<file path="src/rtl/da2_frame_serializer.sv">
// Serializes complex DUC samples into 16-bit frames for a dual-channel 12-bit SPI DAC (Pmod DA2).
// A one-deep holding buffer decouples the unstallable sample stream from the frame timing.
module da2_frame_serializer #(
  parameter int CLK_DIV    = 2,
  parameter int QUIET_CYC  = 4,
  parameter bit OFFSET_BIN = 1'b1
) (
  input  logic        clk,
  input  logic        rst_n,
  input  logic        sample_valid,
  input  logic [15:0] sample_re,
  input  logic [15:0] sample_im,
  output logic        dac_sclk,
  output logic        dac_d1,
  output logic        dac_d2,
  output logic        dac_sync_n,
  output logic        busy,
  output logic        frame_done,
  output logic        overrun,
  output logic [15:0] overrun_cnt
);

  typedef enum logic [1:0] {IDLE, SHIFT_HI, SHIFT_LO, QUIET} state_t;

  localparam int MAX_CYC = (CLK_DIV > QUIET_CYC) ? CLK_DIV : QUIET_CYC;
  localparam int CW      = (MAX_CYC > 1) ? $clog2(MAX_CYC) : 1;
  localparam logic [CW-1:0] DIV_LAST   = CW'(CLK_DIV - 1);
  localparam logic [CW-1:0] QUIET_LAST = CW'(QUIET_CYC - 1);
  localparam logic [11:0]   MSB_FLIP   = OFFSET_BIN ? 12'h800 : 12'h000;

  state_t      state_q, state_d;
  logic [CW-1:0] cnt_q, cnt_d;
  logic [3:0]  bit_q, bit_d;
  logic [14:0] sh_re_q, sh_re_d, sh_im_q, sh_im_d;
  logic [11:0] buf_re_q, buf_re_d, buf_im_q, buf_im_d;
  logic        buf_full_q, buf_full_d;
  logic        sclk_q, sclk_d, sync_n_q, sync_n_d;
  logic        d1_q, d1_d, d2_q, d2_d;
  logic        busy_q, busy_d, frame_done_q, frame_done_d, overrun_q, overrun_d;
  logic [15:0] overrun_cnt_q, overrun_cnt_d;
  logic        take;

  // Sub-LSB input bits are dropped by the truncating conversion.
  logic unused_lsbs;
  assign unused_lsbs = ^{sample_re[3:0], sample_im[3:0]};

  always_comb begin
    state_d      = state_q;
    cnt_d        = cnt_q;
    bit_d        = bit_q;
    sh_re_d      = sh_re_q;
    sh_im_d      = sh_im_q;
    sclk_d       = sclk_q;
    sync_n_d     = sync_n_q;
    d1_d         = d1_q;
    d2_d         = d2_q;
    frame_done_d = 1'b0;
    take         = 1'b0;

    case (state_q)
      IDLE: take = buf_full_q;
      SHIFT_HI: begin
        if (cnt_q == DIV_LAST) begin
          cnt_d   = '0;
          sclk_d  = 1'b0;
          state_d = SHIFT_LO;
        end else begin
          cnt_d = cnt_q + 1'b1;
        end
      end
      SHIFT_LO: begin
        if (cnt_q == DIV_LAST) begin
          cnt_d  = '0;
          sclk_d = 1'b1;
          if (bit_q != 4'd0) begin
            bit_d   = bit_q - 1'b1;
            d1_d    = sh_re_q[14];
            d2_d    = sh_im_q[14];
            sh_re_d = {sh_re_q[13:0], 1'b0};
            sh_im_d = {sh_im_q[13:0], 1'b0};
            state_d = SHIFT_HI;
          end else begin
            sync_n_d     = 1'b1;
            d1_d         = 1'b0;
            d2_d         = 1'b0;
            frame_done_d = 1'b1;
            state_d      = QUIET;
          end
        end else begin
          cnt_d = cnt_q + 1'b1;
        end
      end
      QUIET: begin
        if (cnt_q == QUIET_LAST) begin
          cnt_d = '0;
          if (buf_full_q) take = 1'b1;
          else            state_d = IDLE;
        end else begin
          cnt_d = cnt_q + 1'b1;
        end
      end
      default: state_d = IDLE;
    endcase

    // Frame word MSB is always 0 (normal power-down mode), so it is presented directly.
    if (take) begin
      state_d  = SHIFT_HI;
      cnt_d    = '0;
      bit_d    = 4'd15;
      sh_re_d  = {3'b000, buf_re_q};
      sh_im_d  = {3'b000, buf_im_q};
      d1_d     = 1'b0;
      d2_d     = 1'b0;
      sync_n_d = 1'b0;
      sclk_d   = 1'b1;
    end

    buf_re_d   = buf_re_q;
    buf_im_d   = buf_im_q;
    buf_full_d = buf_full_q && !take;
    overrun_d  = 1'b0;
    if (sample_valid) begin
      buf_re_d   = sample_re[15:4] ^ MSB_FLIP;
      buf_im_d   = sample_im[15:4] ^ MSB_FLIP;
      buf_full_d = 1'b1;
      overrun_d  = buf_full_q && !take;
    end

    overrun_cnt_d = overrun_cnt_q;
    if (overrun_d && (overrun_cnt_q != 16'hFFFF)) overrun_cnt_d = overrun_cnt_q + 1'b1;

    busy_d = (state_d != IDLE);
  end

  always_ff @(posedge clk or negedge rst_n) begin
    if (!rst_n) begin
      state_q       <= IDLE;
      cnt_q         <= '0;
      bit_q         <= '0;
      sh_re_q       <= '0;
      sh_im_q       <= '0;
      buf_re_q      <= '0;
      buf_im_q      <= '0;
      buf_full_q    <= 1'b0;
      sclk_q        <= 1'b1;
      sync_n_q      <= 1'b1;
      d1_q          <= 1'b0;
      d2_q          <= 1'b0;
      busy_q        <= 1'b0;
      frame_done_q  <= 1'b0;
      overrun_q     <= 1'b0;
      overrun_cnt_q <= '0;
    end else begin
      state_q       <= state_d;
      cnt_q         <= cnt_d;
      bit_q         <= bit_d;
      sh_re_q       <= sh_re_d;
      sh_im_q       <= sh_im_d;
      buf_re_q      <= buf_re_d;
      buf_im_q      <= buf_im_d;
      buf_full_q    <= buf_full_d;
      sclk_q        <= sclk_d;
      sync_n_q      <= sync_n_d;
      d1_q          <= d1_d;
      d2_q          <= d2_d;
      busy_q        <= busy_d;
      frame_done_q  <= frame_done_d;
      overrun_q     <= overrun_d;
      overrun_cnt_q <= overrun_cnt_d;
    end
  end

  assign dac_sclk    = sclk_q;
  assign dac_sync_n  = sync_n_q;
  assign dac_d1      = d1_q;
  assign dac_d2      = d2_q;
  assign busy        = busy_q;
  assign frame_done  = frame_done_q;
  assign overrun     = overrun_q;
  assign overrun_cnt = overrun_cnt_q;

endmodule

</file>
<file path="config.mk">
export PLATFORM = ihp-sg13g2
export DESIGN_NAME = da2_frame_serializer
export DESIGN_NICKNAME = d
export VERILOG_FILES = /design/src/rtl/da2_frame_serializer.sv
export SDC_FILE = /design/constraint.sdc
export NUM_CORES = 1
export LEC_CHECK = 0
export ABC_CLOCK_PERIOD_IN_PS = 1600
export BUFFER_PORTS_ARGS = -buffer_cell sg13g2_buf_2
export CAP_MARGIN = 20
export CORE_MARGIN = 24
export CORE_UTILIZATION = 56
export DETAILED_ROUTE_END_ITERATION = 8
export PLACE_DENSITY = 0.81
export SLEW_MARGIN = 10
export SYNTH_ARGS = -nofsm -noshare
export SYNTH_HDL_FRONTEND = slang
export SYNTH_SLANG_ARGS = --single-unit
</file>
<file path="constraint.sdc">
create_clock -name clk -period 1.6 [get_ports clk]
set_clock_uncertainty 0.15 [all_clocks]
set_input_delay 0.32 -clock clk [delete_from_list [all_inputs] [get_ports clk]]
set_output_delay 0.32 -clock clk [all_outputs]
set_load 0.01 [all_outputs]
</file>
<file path="ihp-sg13g2_excerpts/config.mk">
# From ihp-sg13g2/config.mk (excerpt)
# A value set with ?= is a default, which the design's own settings replace.
export DONT_USE_CELLS += \
sg13g2_lgcp_1 \
sg13g2_sighold \
sg13g2_slgcp_1 \
sg13g2_dfrbp_2
export CORE_MARGIN ?= 17.5
export PLACE_DENSITY ?= 0.65
export MIN_ROUTING_LAYER    ?= Metal2
export MAX_ROUTING_LAYER    ?= Metal5
</file>
<file path="ihp-sg13g2_excerpts/tech.lef">
# From ihp-sg13g2/lef/sg13g2_tech.lef (excerpt)
LAYER Metal2
  TYPE ROUTING ;
  DIRECTION VERTICAL ;
  PITCH 0.48 ;
  WIDTH 0.20 ;
END Metal2
LAYER Metal3
  TYPE ROUTING ;
  DIRECTION HORIZONTAL ;
  PITCH 0.42 ;
  WIDTH 0.20 ;
END Metal3
LAYER Metal4
  TYPE ROUTING ;
  DIRECTION VERTICAL ;
  PITCH 0.48 ;
  WIDTH 0.20 ;
END Metal4
LAYER Metal5
  TYPE ROUTING ;
  DIRECTION HORIZONTAL ;
  PITCH 0.42 ;
  WIDTH 0.20 ;
END Metal5
# From ihp-sg13g2/lef/sg13g2_stdcell.lef (excerpt)
SITE CoreSite
  CLASS CORE ;
  SIZE 0.48 BY 3.78 ;
END CoreSite
</file>
<file path="ihp-sg13g2_excerpts/setRC.tcl">
# From ihp-sg13g2/setRC.tcl (excerpt)
# Resistance in kohm and capacitance in pF, per um of wire. Final timing uses extracted values instead.
set_layer_rc -layer Metal2 -resistance 2.53519E-03 -capacitance 1.69121E-04
set_layer_rc -layer Metal3 -resistance 1.54329E-03 -capacitance 1.82832E-04
set_layer_rc -layer Metal4 -resistance 6.31424E-04 -capacitance 1.66454E-04
set_layer_rc -layer Metal5 -resistance 6.84051E-04 -capacitance 8.57431E-05
set_wire_rc -signal -resistance 2.07259E-03 -capacitance 1.73072E-04
set_wire_rc -clock -resistance 2.48603E-03 -capacitance 1.44812E-04
</file>
<file path="ihp-sg13g2_excerpts/cells.lib">
/* Excerpt of the cell library that the flow read, with its values unchanged. It holds, for a
   selection of cell families, the type with the most instances after synthesis (run 1). It also
   covers part of the worst setup path after layout (run 1). Delay tables are given for some arcs of
   that path, cut to the rows and columns near its slews and loads. Where several tables fit an
   arc's edges, the slowest sets its delay; tables that set no delay on this path are left out. The
   other tables are samples, cut to their first index points. Other cells, attributes and tables are
   omitted. */
/* ihp-sg13g2/lib/sg13g2_stdcell_typ_1p20V_25C.lib */
library (sg13g2_stdcell_typ_1p20V_25C) {
  delay_model : table_lookup;
  capacitive_load_unit (1,pf);
  leakage_power_unit : "1pW";
  time_unit : "1ns";
  voltage_unit : "1V";
  input_threshold_pct_fall : 50;
  input_threshold_pct_rise : 50;
  nom_temperature : 25;
  nom_voltage : 1.2;
  output_threshold_pct_fall : 50;
  output_threshold_pct_rise : 50;
  slew_lower_threshold_pct_fall : 20;
  slew_lower_threshold_pct_rise : 20;
  slew_upper_threshold_pct_fall : 80;
  slew_upper_threshold_pct_rise : 80;
  operating_conditions (sg13g2_stdcell_typ_1p20V_25C) {
    process : 1;
    temperature : 25;
    voltage : 1.2;
  }
  lu_table_template (TIMING_DELAY_7x7ds1) {
    variable_1 : input_net_transition;
    variable_2 : total_output_net_capacitance;
  }
  power_lut_template (passive_POWER_7x1ds1) {
    variable_1 : input_transition_time;
  }
  cell (sg13g2_a22oi_1) {
    area : 10.8486;
    pin (Y) {
      direction : "output";
      function : "!((A1*A2)+(B1*B2))";
      timing () {
        related_pin : "A2";
        timing_sense : negative_unate;
        timing_type : combinational;
        when : "(A1 * B1)";
        cell_fall (TIMING_DELAY_7x7ds1) {
          index_1 ("0.0966, 0.174");
          index_2 ("0.001, 0.0234");
          values ( \
            "0.0785711, 0.180684", \
            "0.0991092, 0.213344" \
          );
        }
      }
    }
    pin (A1) {
      direction : "input";
      capacitance : 0.00310361;
    }
    pin (A2) {
      direction : "input";
      capacitance : 0.00309569;
    }
    pin (B1) {
      direction : "input";
      capacitance : 0.00303787;
    }
    pin (B2) {
      direction : "input";
      capacitance : 0.00301539;
    }
  }
  cell (sg13g2_buf_1) {
    area : 7.2576;
    pin (X) {
      direction : "output";
      function : "A";
      timing () {
        related_pin : "A";
        timing_sense : positive_unate;
        timing_type : combinational;
        cell_rise (TIMING_DELAY_7x7ds1) {
          index_1 ("0.0186, 0.0966, 0.174, 0.3294");
          index_2 ("0.001, 0.0234, 0.039, 0.0648, 0.108");
          values ( \
            "0.0497009, 0.115315, 0.158891, 0.230819, 0.350969", \
            "0.0829743, 0.149228, 0.192875, 0.26469, 0.385024", \
            "0.103788, 0.170779, 0.214343, 0.286279, 0.406452", \
            "0.132908, 0.202704, 0.246186, 0.317797, 0.437829" \
          );
        }
      }
    }
    pin (A) {
      direction : "input";
      capacitance : 0.00226339;
    }
  }
  cell (sg13g2_dfrbpq_1) {
    area : 48.9888;
    cell_leakage_power : 510.516;
    pin (Q) {
      direction : "output";
      function : "IQ";
      timing () {
        related_pin : "CLK";
        timing_sense : non_unate;
        timing_type : rising_edge;
        cell_rise (TIMING_DELAY_7x7ds1) {
          index_1 ("0.0186, 0.0966, 0.174");
          index_2 ("0.0234, 0.039");
          values ( \
            "0.221556, 0.264872", \
            "0.259702, 0.303134", \
            "0.28525, 0.328671" \
          );
        }
      }
    }
    pin (CLK) {
      direction : "input";
      capacitance : 0.00276968;
      internal_power () {
        rise_power (passive_POWER_7x1ds1) {
          index_1 ("0.0186, 0.0966, 0.174");
          values ( \
            "0.0110468, 0.0106605, 0.0106869" \
          );
        }
      }
    }
    pin (D) {
      direction : "input";
      capacitance : 0.00141962;
    }
    pin (RESET_B) {
      direction : "input";
      capacitance : 0.00508666;
    }
    ff (IQ,IQN) {
      clear : "RESET_B'";
      clocked_on : "CLK";
      next_state : "D";
    }
  }
  cell (sg13g2_inv_1) {
    area : 5.4432;
    cell_leakage_power : 63.0032;
    pin (Y) {
      direction : "output";
      function : "!(A)";
    }
    pin (A) {
      direction : "input";
      capacitance : 0.00286745;
    }
  }
  cell (sg13g2_nand4_1) {
    area : 10.8864;
    pin (Y) {
      direction : "output";
      function : "!(A*B*C*D)";
      timing () {
        related_pin : "C";
        timing_sense : negative_unate;
        timing_type : combinational;
        cell_fall (TIMING_DELAY_7x7ds1) {
          index_1 ("0.0186, 0.0966, 0.174, 0.3294");
          index_2 ("0.001, 0.0234, 0.039");
          values ( \
            "0.0791897, 0.257114, 0.379621", \
            "0.10484, 0.287102, 0.410026", \
            "0.122763, 0.31317, 0.436788", \
            "0.149237, 0.359991, 0.487556" \
          );
        }
      }
    }
    pin (A) {
      direction : "input";
      capacitance : 0.00287103;
    }
    pin (B) {
      direction : "input";
      capacitance : 0.00301034;
    }
    pin (C) {
      direction : "input";
      capacitance : 0.00302907;
    }
    pin (D) {
      direction : "input";
      capacitance : 0.00299934;
    }
  }
  cell (sg13g2_o21ai_1) {
    area : 9.072;
    cell_leakage_power : 126.64;
    pin (Y) {
      direction : "output";
      function : "!((A1+A2)*B1)";
      timing () {
        related_pin : "B1";
        timing_sense : negative_unate;
        timing_type : combinational;
        when : "(!A1 * A2)";
        cell_rise (TIMING_DELAY_7x7ds1) {
          index_1 ("0.0186, 0.0966");
          index_2 ("0.001, 0.0234");
          values ( \
            "0.0262113, 0.103863", \
            "0.049992, 0.147256" \
          );
        }
      }
    }
    pin (A1) {
      direction : "input";
      capacitance : 0.00337155;
    }
    pin (A2) {
      direction : "input";
      capacitance : 0.0033406;
    }
    pin (B1) {
      direction : "input";
      capacitance : 0.00320963;
    }
  }
}
</file>
# Cells and area after synthesis (run 1), for the excerpt's cell types
[synth_cells_by_type]
columns = ["lib_cell", "n", "area_um2"]
rows = [
  ["dfrbpq_1", 86, 4213.0],
  ["inv_1", 40, 217.7],
  ["o21ai_1", 39, 353.8],
  ["a22oi_1", 24, 260.4],
  ["buf_1", 9, 65.3],
  ["nand4_1", 7, 76.2],
  ["types not in the excerpt (24)", 139, 1616.6],
  ["all cells", 344, 6803.1],
]

# Cell delays on the worst setup path of the routed design (run 1)
# With extracted wires. A load is pins plus wire; the timer also models wire resistance, so a delay can differ from the table's value at that load.
[layout_path_start]
kind = "flip-flop to flip-flop"
launch_clk_at_ns = 0.3390
[layout_arcs]
columns = ["lib_cell", "pins", "edge_in_out", "wire_delay_in_ns", "input_transition_ns", "fanout", "output_load_pF", "cell_delay_ns"]
rows = [
  ["dfrbpq_1", "CLK -> Q", "rise -> rise", 0.0000, 0.0345, 8, 0.0354, 0.2622],
  ["nand4_1", "C -> Y", "rise -> fall", 0.0006, 0.1487, 3, 0.0160, 0.2427],
  ["a21oi_2", "A1 -> Y", "fall -> rise", 0.0002, 0.2082, 2, 0.0061, 0.1020],
  ["buf_1", "A -> X", "rise -> rise", 0.0000, 0.0625, 8, 0.0467, 0.1989],
  ["buf_1", "A -> X", "rise -> rise", 0.0006, 0.1950, 6, 0.0272, 0.1856],
  ["a22oi_1", "A2 -> Y", "rise -> fall", 0.0003, 0.1178, 1, 0.0066, 0.1106],
  ["o21ai_1", "B1 -> Y", "fall -> rise", 0.0001, 0.0730, 1, 0.0047, 0.0580],
]
[layout_capture]
arrival_ns = 1.5010
t_required_ns = 1.6471
setup_slack_ns = 0.1461

==> flow_summary.ini, run 1 <==
[clock_network]
numCtsBuffers = 17
clkLatencyLatePin_ns = 0.34
cts_setup_buffers = 0
path_clk_slew_ns = 0.03
h-tree-depth = 4
root_buffer = buf_4
cts_tree = done
cts_max_path_buffers = 2
clock-sinks = 86

[worst_setup_path]
path_cells = nand4_1 > a21oi_2 > buf_1 > buf_1 > a22oi_1 > o21ai_1
startpoint_type = flip-flop
cp.arrival_ns = 1.50
crit_type = flip-flop to flip-flop
required_ns = 1.65
critPathMaxFanout = 8
crit_top_cell = buf_1
cp-end-kind = flip-flop
critPathMaxStageDelay_ns = 0.26
worst_path_max_delay_cell = dfrbpq_1

[floorplanning]
n_tap_cell = 0
start_util_pct = 58.5
rows = 28
die_y_microns = 158
pin_count = 58
die_area_sq_um = 25000
coreArea_sq_um = 11600
die_width_microns = 158

[placed_design]
io_buffers = 49
hpwl_mm = 8.18
gp_congestion = 0.495

[sta]
worstMarginPinSlew_ns = 0.346
setup_viol = 0
period_minus_slack_ns = 1.45
drv_fanout = 1
finalSetupTns_ns = 0
maxSlewHeadroom_pct = 86.2
rsz0062_at_grt = no
max_freq_mhz = 688
drv_slew = 0
timing.final.crit_share_pct = 90.9
hold_viol_final = 0

[grt]
grt_max_degree = 17
antenna_found_initial = 0
overflow = 0
grt.total_usage_pct = 6.27
grt_pass1_vias = 2815
grt_pass1_wl_mm = 17.5

[cells_and_area]
final_core_util_pct = 69.1
final_layout_size_suffix_gt1_share_pct = 16.7
nets = 487
area_delta_synth_final_pct = 18.1
antenna_cells = 0

[route]
wl_metal2_mm = 6.17
dr_wl_metal4_microns = 180
drtAntennaViolNets = 0
routed_wl_mm = 11.2
vias = 2780
viasPerCell = 6.04
avgRoutedWirePerCell_microns = 24.3
drt-initial-drc-count = 150
route.metal3.wl_mm = 4.84
drc = 0
firstDrtPassIters = 4

[synthesis]
synthCells = 344
syn_nets = 379
yosysWarnings = 1
synth_cell_types = 30
synth_area_per_cell_sq_um = 19.8
synth_seq_area_share_pct = 61.9
ys_seq_elements = 86
synth_area_sq_um = 6800

[pwr]
vdd_drop_max_uv = 5680
power.density_nw_per_um2 = 599
power.leakage_nw = 279
p_total_mw = 4.82

[outcome]
outcome = finished with violations
violations = fanout limit

[hold_path]
hold_path_class = input pin to flip-flop

[flow_run]
drv_cap = 0
## placed cells by master (no fill, tap or decap), types with 2 or more instances in the layout
master / netlist / final
mux2_1: 28 / 28
o21ai_1: 39 / 39
and3_1: 2 / 2
inv_1: 40 / 50
nor2_1: 12 / 12
a21o_1: 6 / 6
nand2b_1: 5 / 5
and2_1: 3 / 3
dfrbpq_1: 86 / 86
nor4_2: 2 / 2
a22oi_1: 24 / 24
dlygate4sd3_1: 0 / 12
nand4_1: 7 / 7
nor3_1: 5 / 5
buf_2: 2 / 55
buf_1: 9 / 38
nand3_1: 7 / 7
xor2_1: 3 / 3
a21oi_1: 16 / 16
buf_8: 3 / 16
nand2_1: 22 / 22
nor4_1: 7 / 7
or2_1: 3 / 3
nor2b_1: 5 / 5
## routing by layer
layer	track usage, %	part of all wire [%]	up-vias
Metal3	9.63	43	48
Metal4	0	1.6	0
Metal5	0	0	-
Metal2	16.2	55	1248
Metal1	-	-	1484
## timing repair
action | in CTS | in global routing
hold buffers | 1 | 11
gates resized for setup | 0 | 3
endpoints found under the setup margin | 0 | 10
hold endpoints to repair | 1 | 11
## final timing paths
path	slack, ns	from	cells past startpoint	endpoint
min	0.02	sample_re[11]	2	buf_re_q[7]
max in group asynchronous	0.76	rst_n	3	sh_re_q[14]
max reg2reg	0.15	state_q[1]	6	sh_im_q[6]
min reg2reg	0.13	sh_re_q[13]	2	sh_re_q[14]
max	0.15	state_q[1]	6	sh_im_q[6]
min in group asynchronous	0.07	rst_n	1	buf_im_q[8]
## report_power, final
group / internal (mW) / total, mW / switching [mW]
logic: 0.179 / 0.343 / 0.164
clock network: 0.773 / 1.31 / 0.534
registers: 3.07 / 3.17 / 0.0943
total: 4.02 / 4.82 / 0.793
## sequential cells by signal, indices dropped and copies added (netlist names)
signal and count:
overrun_cnt 16, sh_im_q 15, sh_re_q 15, buf_im_q 12, buf_re_q 12, bit_q 4
cnt_q 2, state_q 2, buf_full_q 1, busy 1, dac_d1 1, dac_d2 1
dac_sclk 1, dac_sync_n 1, frame_done 1, overrun 1
## logic make-up (layout without fill, tap and decap cells)
group                     after synthesis  after routing  share of synthesized area (%)
AOI/OAI and AO/OA                      86             86                           12.5
xor gates and xnor gates                4              4                          0.853
buffers and inverters                  57            173                           6.00
DFF                                    86             86                           61.9
muxes                                  28             28                           7.47
and+or+nand+nor                        83             83                           11.3
## final cells by class
cell class                      instances  area, sq um
Clock buffer                           17          392
Clock inverter                         10         54.4
Fill cell                             523         3600
Inverter                               41          225
Multi-Input combinational cell        201         2180
Sequential cell                        86         4210
Timing Repair Buffer                  105          971
## synth_stat cells, drive strengths merged
cell type / instances / area share (%)
a21o: 6 / 1.1
a21oi: 17 / 2.3
a22oi: 24 / 3.8
and2: 3 / 0.40
and3: 2 / 0.37
and4: 1 / 0.21
buf: 16 / 2.7
dfrbpq: 86 / 62
inv: 41 / 3.3
mux2: 28 / 7.5
nand2: 22 / 2.3
nand2b: 5 / 0.67
nand3: 7 / 0.93
nand3b: 1 / 0.19
nand4: 7 / 1.1
nor2: 12 / 1.3
nor2b: 5 / 0.67
nor3: 6 / 0.91
nor4: 9 / 1.8
o21ai: 39 / 5.2
or2: 3 / 0.40
xnor2: 1 / 0.21
xor2: 3 / 0.64
## critical path, delay by kind of cell, from the launching register on
family | cells | cell delay [ns]
buf+inv | 2 | 0.39
compound gates | 3 | 0.27
flops | 1 | 0.26
simple gates | 1 | 0.24
## stage by stage
step	hold slack (ns)	setup WS, ns	cell area (sq um)	std cells
3_5_place_dp	0.124	0.134	7390	421
6_report	0.0219	0.146	8040	460
2_1_floorplan	0.112	0.194	6800	344
4_1_cts	0.000247	0.114	7850	449
3_3_place_gp	0.118	0.194	7390	421
5_1_grt	0.000406	0.0197	8040	460
Note: power is estimated with default switching activity, not from simulation.
==> run 2, diff against run 1 <==
- SETUP_SLACK_MARGIN: not set -> 0.5
==> flow_summary.ini, run 2 (synthesis results as in run 1) <==
[route]
avgRoutedWirePerCell_microns = 30.4
routed_wl_mm = 16.3
drc = 0
viasPerCell = 6.66
vias = 3564
firstDrtPassIters = 5
drtAntennaViolNets = 0
drt-initial-drc-count = 472

[cells_and_area]
nets = 562
fin_cells = 535
most-common-layout-cells = buf_1, dfrbpq_1, buf_2
largest_reg_flops = 16
fin_area_sq_um = 9400
area_delta_synth_final_pct = 38.1
antenna_cells = 0
final_layout_size_suffix_gt1_share_pct = 31.6
layout_commonest_cell = buf_1
fillers = 362

[worst_setup_path]
worst_path_max_delay_cell = nor3_2
path_cells = buf_1 > nand3b_1 > nor3_2 > or2_2 > buf_1 > buf_8 > o21ai_1
crit_type = flip-flop to flip-flop
startpoint_type = flip-flop
cp.arrival_ns = 1.48
critPathMaxStageDelay_ns = 0.22
regToRegSetupSlack_ns = 0.17
required_ns = 1.65
cp_num_buf_inv = 3
path_delay_family = simple AND/OR/NAND/NOR gates
crit_top_cell = buf_1
cp-end-kind = flip-flop
critPathMaxFanout = 8

[clock_network]
clock-sinks = 86
cts_max_path_buffers = 2
clkLatencyLatePin_ns = 0.34
numCtsBuffers = 17
root_buffer = buf_4
path_clk_slew_ns = 0.04
h-tree-depth = 4
cts_tree = done

[placed_design]
io_buffers = 49
gp_congestion = 0.488
place_inst = 422
dpl-instance-area_sq_um = 7460
hpwl_mm = 8.47

[sta]
period_minus_slack_ns = 1.43
maxSlewHeadroom_pct = 90.2
drv_slew = 0
drv_fanout = 1
timing.final.crit_share_pct = 89.3
rsz0062_at_grt = yes
finalSetupTns_ns = 0
hold_viol_final = 0
max_freq_mhz = 700
worstMarginPinSlew_ns = 0.246
setup_viol = 0

[floorplanning]
rows = 28
die_area_sq_um = 25000
die_y_microns = 158
n_tap_cell = 0
start_util_pct = 58.5
pin_count = 58
die_width_microns = 158
coreArea_sq_um = 11600

[grt]
grt_pass1_vias = 3156
grt_pass1_wl_mm = 20.9
antenna_found_initial = 0
grt_max_degree = 17
overflow = 0
grt.total_usage_pct = 7.51

[flow_run]
drv_cap = 0

[hold_path]
hold_path_class = input pin to flip-flop

[outcome]
outcome = finished with violations
violations = fanout limit

[pwr]
vdd_drop_max_uv = 11700
power.density_nw_per_um2 = 555
power.leakage_nw = 240
-- run 2: final cells by class --
cell class                 count  area [sq um]  share of cell area, %
sequential                    86          4260                   45.3
multi-input combinational    201          2350                   25.0
timing repair buffer         180          2100                   22.4
clock buffer                  17           392                   4.17
inverter                      41           240                   2.55
clock inverter                10          54.4                  0.579
-- run 2: final timing paths --
kind                         startpoint         endpoint  depth (start not counted)
setup / recovery               cnt_q[0]       sh_re_q[5]                          7
max in group asynchronous         rst_n  overrun_cnt[10]                          3
setup reg to reg               cnt_q[0]       sh_re_q[5]                          7
hold / removal             sample_re[9]      buf_re_q[5]                          2
hold reg to reg             sh_im_q[13]      sh_im_q[14]                          2
min in group asynchronous         rst_n   overrun_cnt[4]                          2
-- run 2: timing repair --
action / in CTS / in global routing
cloned: 0 / 0
hold buffers: 1 / 9
hold endpoints to repair: 1 / 9
setup buffers: 51 / 25
pin swaps: 20 / 19
gates resized for setup: 76 / 44
endpoints found under the setup margin: 74 / 78
-- run 2: per-layer routing --
layer / GRT usage (%) / routed length, microns / up-vias
Metal5: 0 / 63 / -
Metal4: 0.0185 / 2030 / 13
Metal3: 10.1 / 5880 / 305
Metal2: 21.2 / 8300 / 1604
Metal1: - / - / 1642
-- run 2: through the flow --
step	util [%]	total power, mW	hold slack (ns)	setup slack (ns)
after floorplan	-	3.34	0.112	0.332
after global placement	64.1	3.52	0.120	0.250
after detailed placement	64.1	3.54	0.123	0.223
after CTS	75.7	5.05	0.0114	0.371
after global routing	80.8	5.37	0.000186	0.115
final	80.8	5.21	0.0281	0.172
-- run 2: report_power, final --
group          total (mW)  internal (mW)  switching, mW
clock network        1.34          0.773          0.569
registers            3.19           3.09          0.101
logic               0.679          0.390          0.289
total                5.21           4.25          0.960
==> run 3, diff against run 2 <==
- ABC_AREA: not set -> 1
- SETUP_SLACK_MARGIN: 0.5 -> 0.15
==> flow_summary.ini, run 3 <==
[outcome]
outcome = finished with violations
violations = fanout limit, setup timing

[route]
viasPerCell = 5.70
drtAntennaViolNets = 0
vias = 3025
firstDrtPassIters = 4
avgRoutedWirePerCell_microns = 23.1
drc = 0
routed_wl_mm = 12.3
drt-initial-drc-count = 288

[floorplanning]
die_area_sq_um = 25300
n_tap_cell = 0
start_util_pct = 58.8
pin_count = 58
die_width_microns = 159
rows = 28
coreArea_sq_um = 11700
die_y_microns = 159

[sta]
rsz0062_at_grt = yes
hold_viol_final = 0
timing.final.crit_share_pct = 106
drv_fanout = 1
drv_slew = 0
finalSetupTns_ns = -1.08
worstMarginPinSlew_ns = 0.255
setup_viol = 15
final.setup.worst_slack_ns = -0.104
max_freq_mhz = 587
maxSlewHeadroom_pct = 89.8
period_minus_slack_ns = 1.70

[worst_setup_path]
r2r_cells = 12
regToRegSetupSlack_ns = -0.10
r2r_start = overrun_cnt[1]
startpoint_type = flip-flop
cp-end-kind = flip-flop
startpoint = overrun_cnt[1]
cp.arrival_ns = 1.77
crit_type = flip-flop to flip-flop
critPathMaxStageDelay_ns = 0.19
path_cells = nand2_2 > nor3_2 > nand4_1 > buf_1 > nor3_2 > nand3_1 > nor3_2 > nand3_1 > buf_1 > buf_4 > nand3_1 > nand2_2
worst_path_max_delay_cell = dfrbpq_2
worstSetupEndpoint = overrun_cnt[4]
critPathMaxFanout = 6
required_ns = 1.67
r2r_end = overrun_cnt[4]

[clock_network]
clock-sinks = 86
numCtsBuffers = 17
root_buffer = buf_4
path_clk_slew_ns = 0.04
h-tree-depth = 4
clkLatencyLatePin_ns = 0.33
cts_tree = done
cts_max_path_buffers = 2

[synthesis]
synthTopCellsByCount = dfrbpq_1, inv_1, nand2_1
synthMostInstantiatedCell = dfrbpq_1
synth_compound_area_share_pct = 9.67
synth_cell_types = 23
synthMuxAreaShare_pct = 5.26
yosysWarnings = 1
synth_area_sq_um = 6900
synth_top_area_share_pct = 61.1
synth_seq_area_share_pct = 61.1
synthTopCellsByArea = dfrbpq_1, mux2_1, o21ai_1, nand2_1, inv_1
yosysTopAreaCell = dfrbpq_1
synth_comb_area_leader = simple AND/OR/NAND/NOR gates
synth-xor-area-share_pct = 1.68
synth_ff_type = dfrbpq_1
ys_seq_elements = 86
yosys.area_share.simple_pct = 16.2
syn_nets = 411
synthCells = 376
synth_area_per_cell_sq_um = 18.3

[placed_design]
hpwl_mm = 8.75
io_buffers = 49
dpl-instance-area_sq_um = 7640
gp_congestion = 0.488
dp_slack_ns = -0.00917

[pwr]
internal_power_mw = 4.02
power_frac_comb_pct = 7.8
power.switching_uw = 782
power.density_nw_per_um2 = 558
power.leakage_nw = 264
swShare_pct = 16.3
power_frac_seq_pct = 63.9
pwr-share-clk_pct = 28.3
vdd_drop_max_uv = 8930
p_total_mw = 4.80

[cells_and_area]
nets = 553
antenna_cells = 0
fin_area_sq_um = 8600
final_core_util_pct = 73.3
most-common-layout-cells = dfrbpq_1, buf_2, buf_1
area_delta_synth_final_pct = 24.7
layout_commonest_cell = dfrbpq_1
final_layout_size_suffix_gt1_share_pct = 25.2
largest_reg_flops = 16

[grt]
grt_pass1_wl_mm = 19.8
antenna_found_initial = 0
grt.total_usage_pct = 6.76
grt_max_degree = 17
overflow = 0
grt_pass1_vias = 3195

[hold_path]
hold_path_class = input pin to flip-flop

[flow_run]
drv_cap = 0
run 3: cell count changes in the layout (fill, tap and decap cells not counted), sizes merged, moves of 8 or more:
cell and delta:
inv +10, mux2 -8, nor4 -8, nand3 +18, nand2 +45, buf -40
run 3: power by group through the flow:
stage	clock network, mW	logic [mW]	registers, mW
after floorplan	0	0.146	3.12
after global placement	0	0.323	3.09
after detailed placement	0	0.337	3.09
after CTS	1.38	0.356	3.07
after global routing	1.47	0.410	3.07
final	1.36	0.374	3.07
run 3: how the worst min path moves through the flow:
stage               slack (ns)           from     endpoint  cells after the start
global route            0.0004   sample_re[5]  buf_re_q[1]                      2
CTS                      0.007   sample_im[6]  buf_im_q[2]                      2
finish                    0.02  sample_re[11]  buf_re_q[7]                      2
floorplan                 0.12    sh_im_q[14]  sh_im_q[14]                      2
detailed placement        0.13    sh_im_q[14]  sh_im_q[14]                      2
global placement          0.13    sh_re_q[12]  sh_re_q[13]                      2
run 3: per-layer routing:
| metal | up-vias | part of all wire, % | GRT usage, % | routed length, microns |
|---|---|---|---|---|
| Metal1 | 1608 | - | - | - |
| Metal2 | 1340 | 55 | 17.5 | 6720 |
| Metal3 | 77 | 42 | 10.3 | 5130 |
| Metal4 | 0 | 3.3 | 0.106 | 401 |
| Metal5 | - | 0 | 0 | 0 |
run 3: final cells by class:
type / instances / area [sq um]
Clock buffer: 22 / 428
Multi-Input combinational cell: 224 / 2320
Sequential cell: 86 / 4220
Timing Repair Buffer: 138 / 1290
Inverter: 51 / 283
Fill cell: 486 / 3140
Clock inverter: 10 / 54.4
run 3: worst max-delay path, delay by kind of cell, from the launching register on:
family                 cells  cell delay, ns
AND/OR/NAND/NOR            9            0.93
buffers and inverters      3            0.32
flip-flops                 1            0.19
run 3: timing repair:
item / 4_1_cts / 5_1_grt
endpoints found under the setup margin: 42 / 51
setup buffers: 18 / 4
hold buffers: 4 / 9
endpoints found under the hold margin: 4 / 9
gates resized for setup: 12 / 19
pin swaps: 1 / 7
run 3: logic make-up after synthesis:
| group | after synthesis |
|---|---|
| simple gates | 126 |
| xor+xnor | 8 |
| mux | 20 |
| buf+inv | 66 |
| flops | 86 |
| compound gates | 70 |
run 3: metrics by stage:
stage               hold WS, ns  instances
floorplan                 0.118        376
finish                   0.0231        531
global route           0.000392        531
global placement          0.127        464
detailed placement        0.132        464
CTS                     0.00740        518
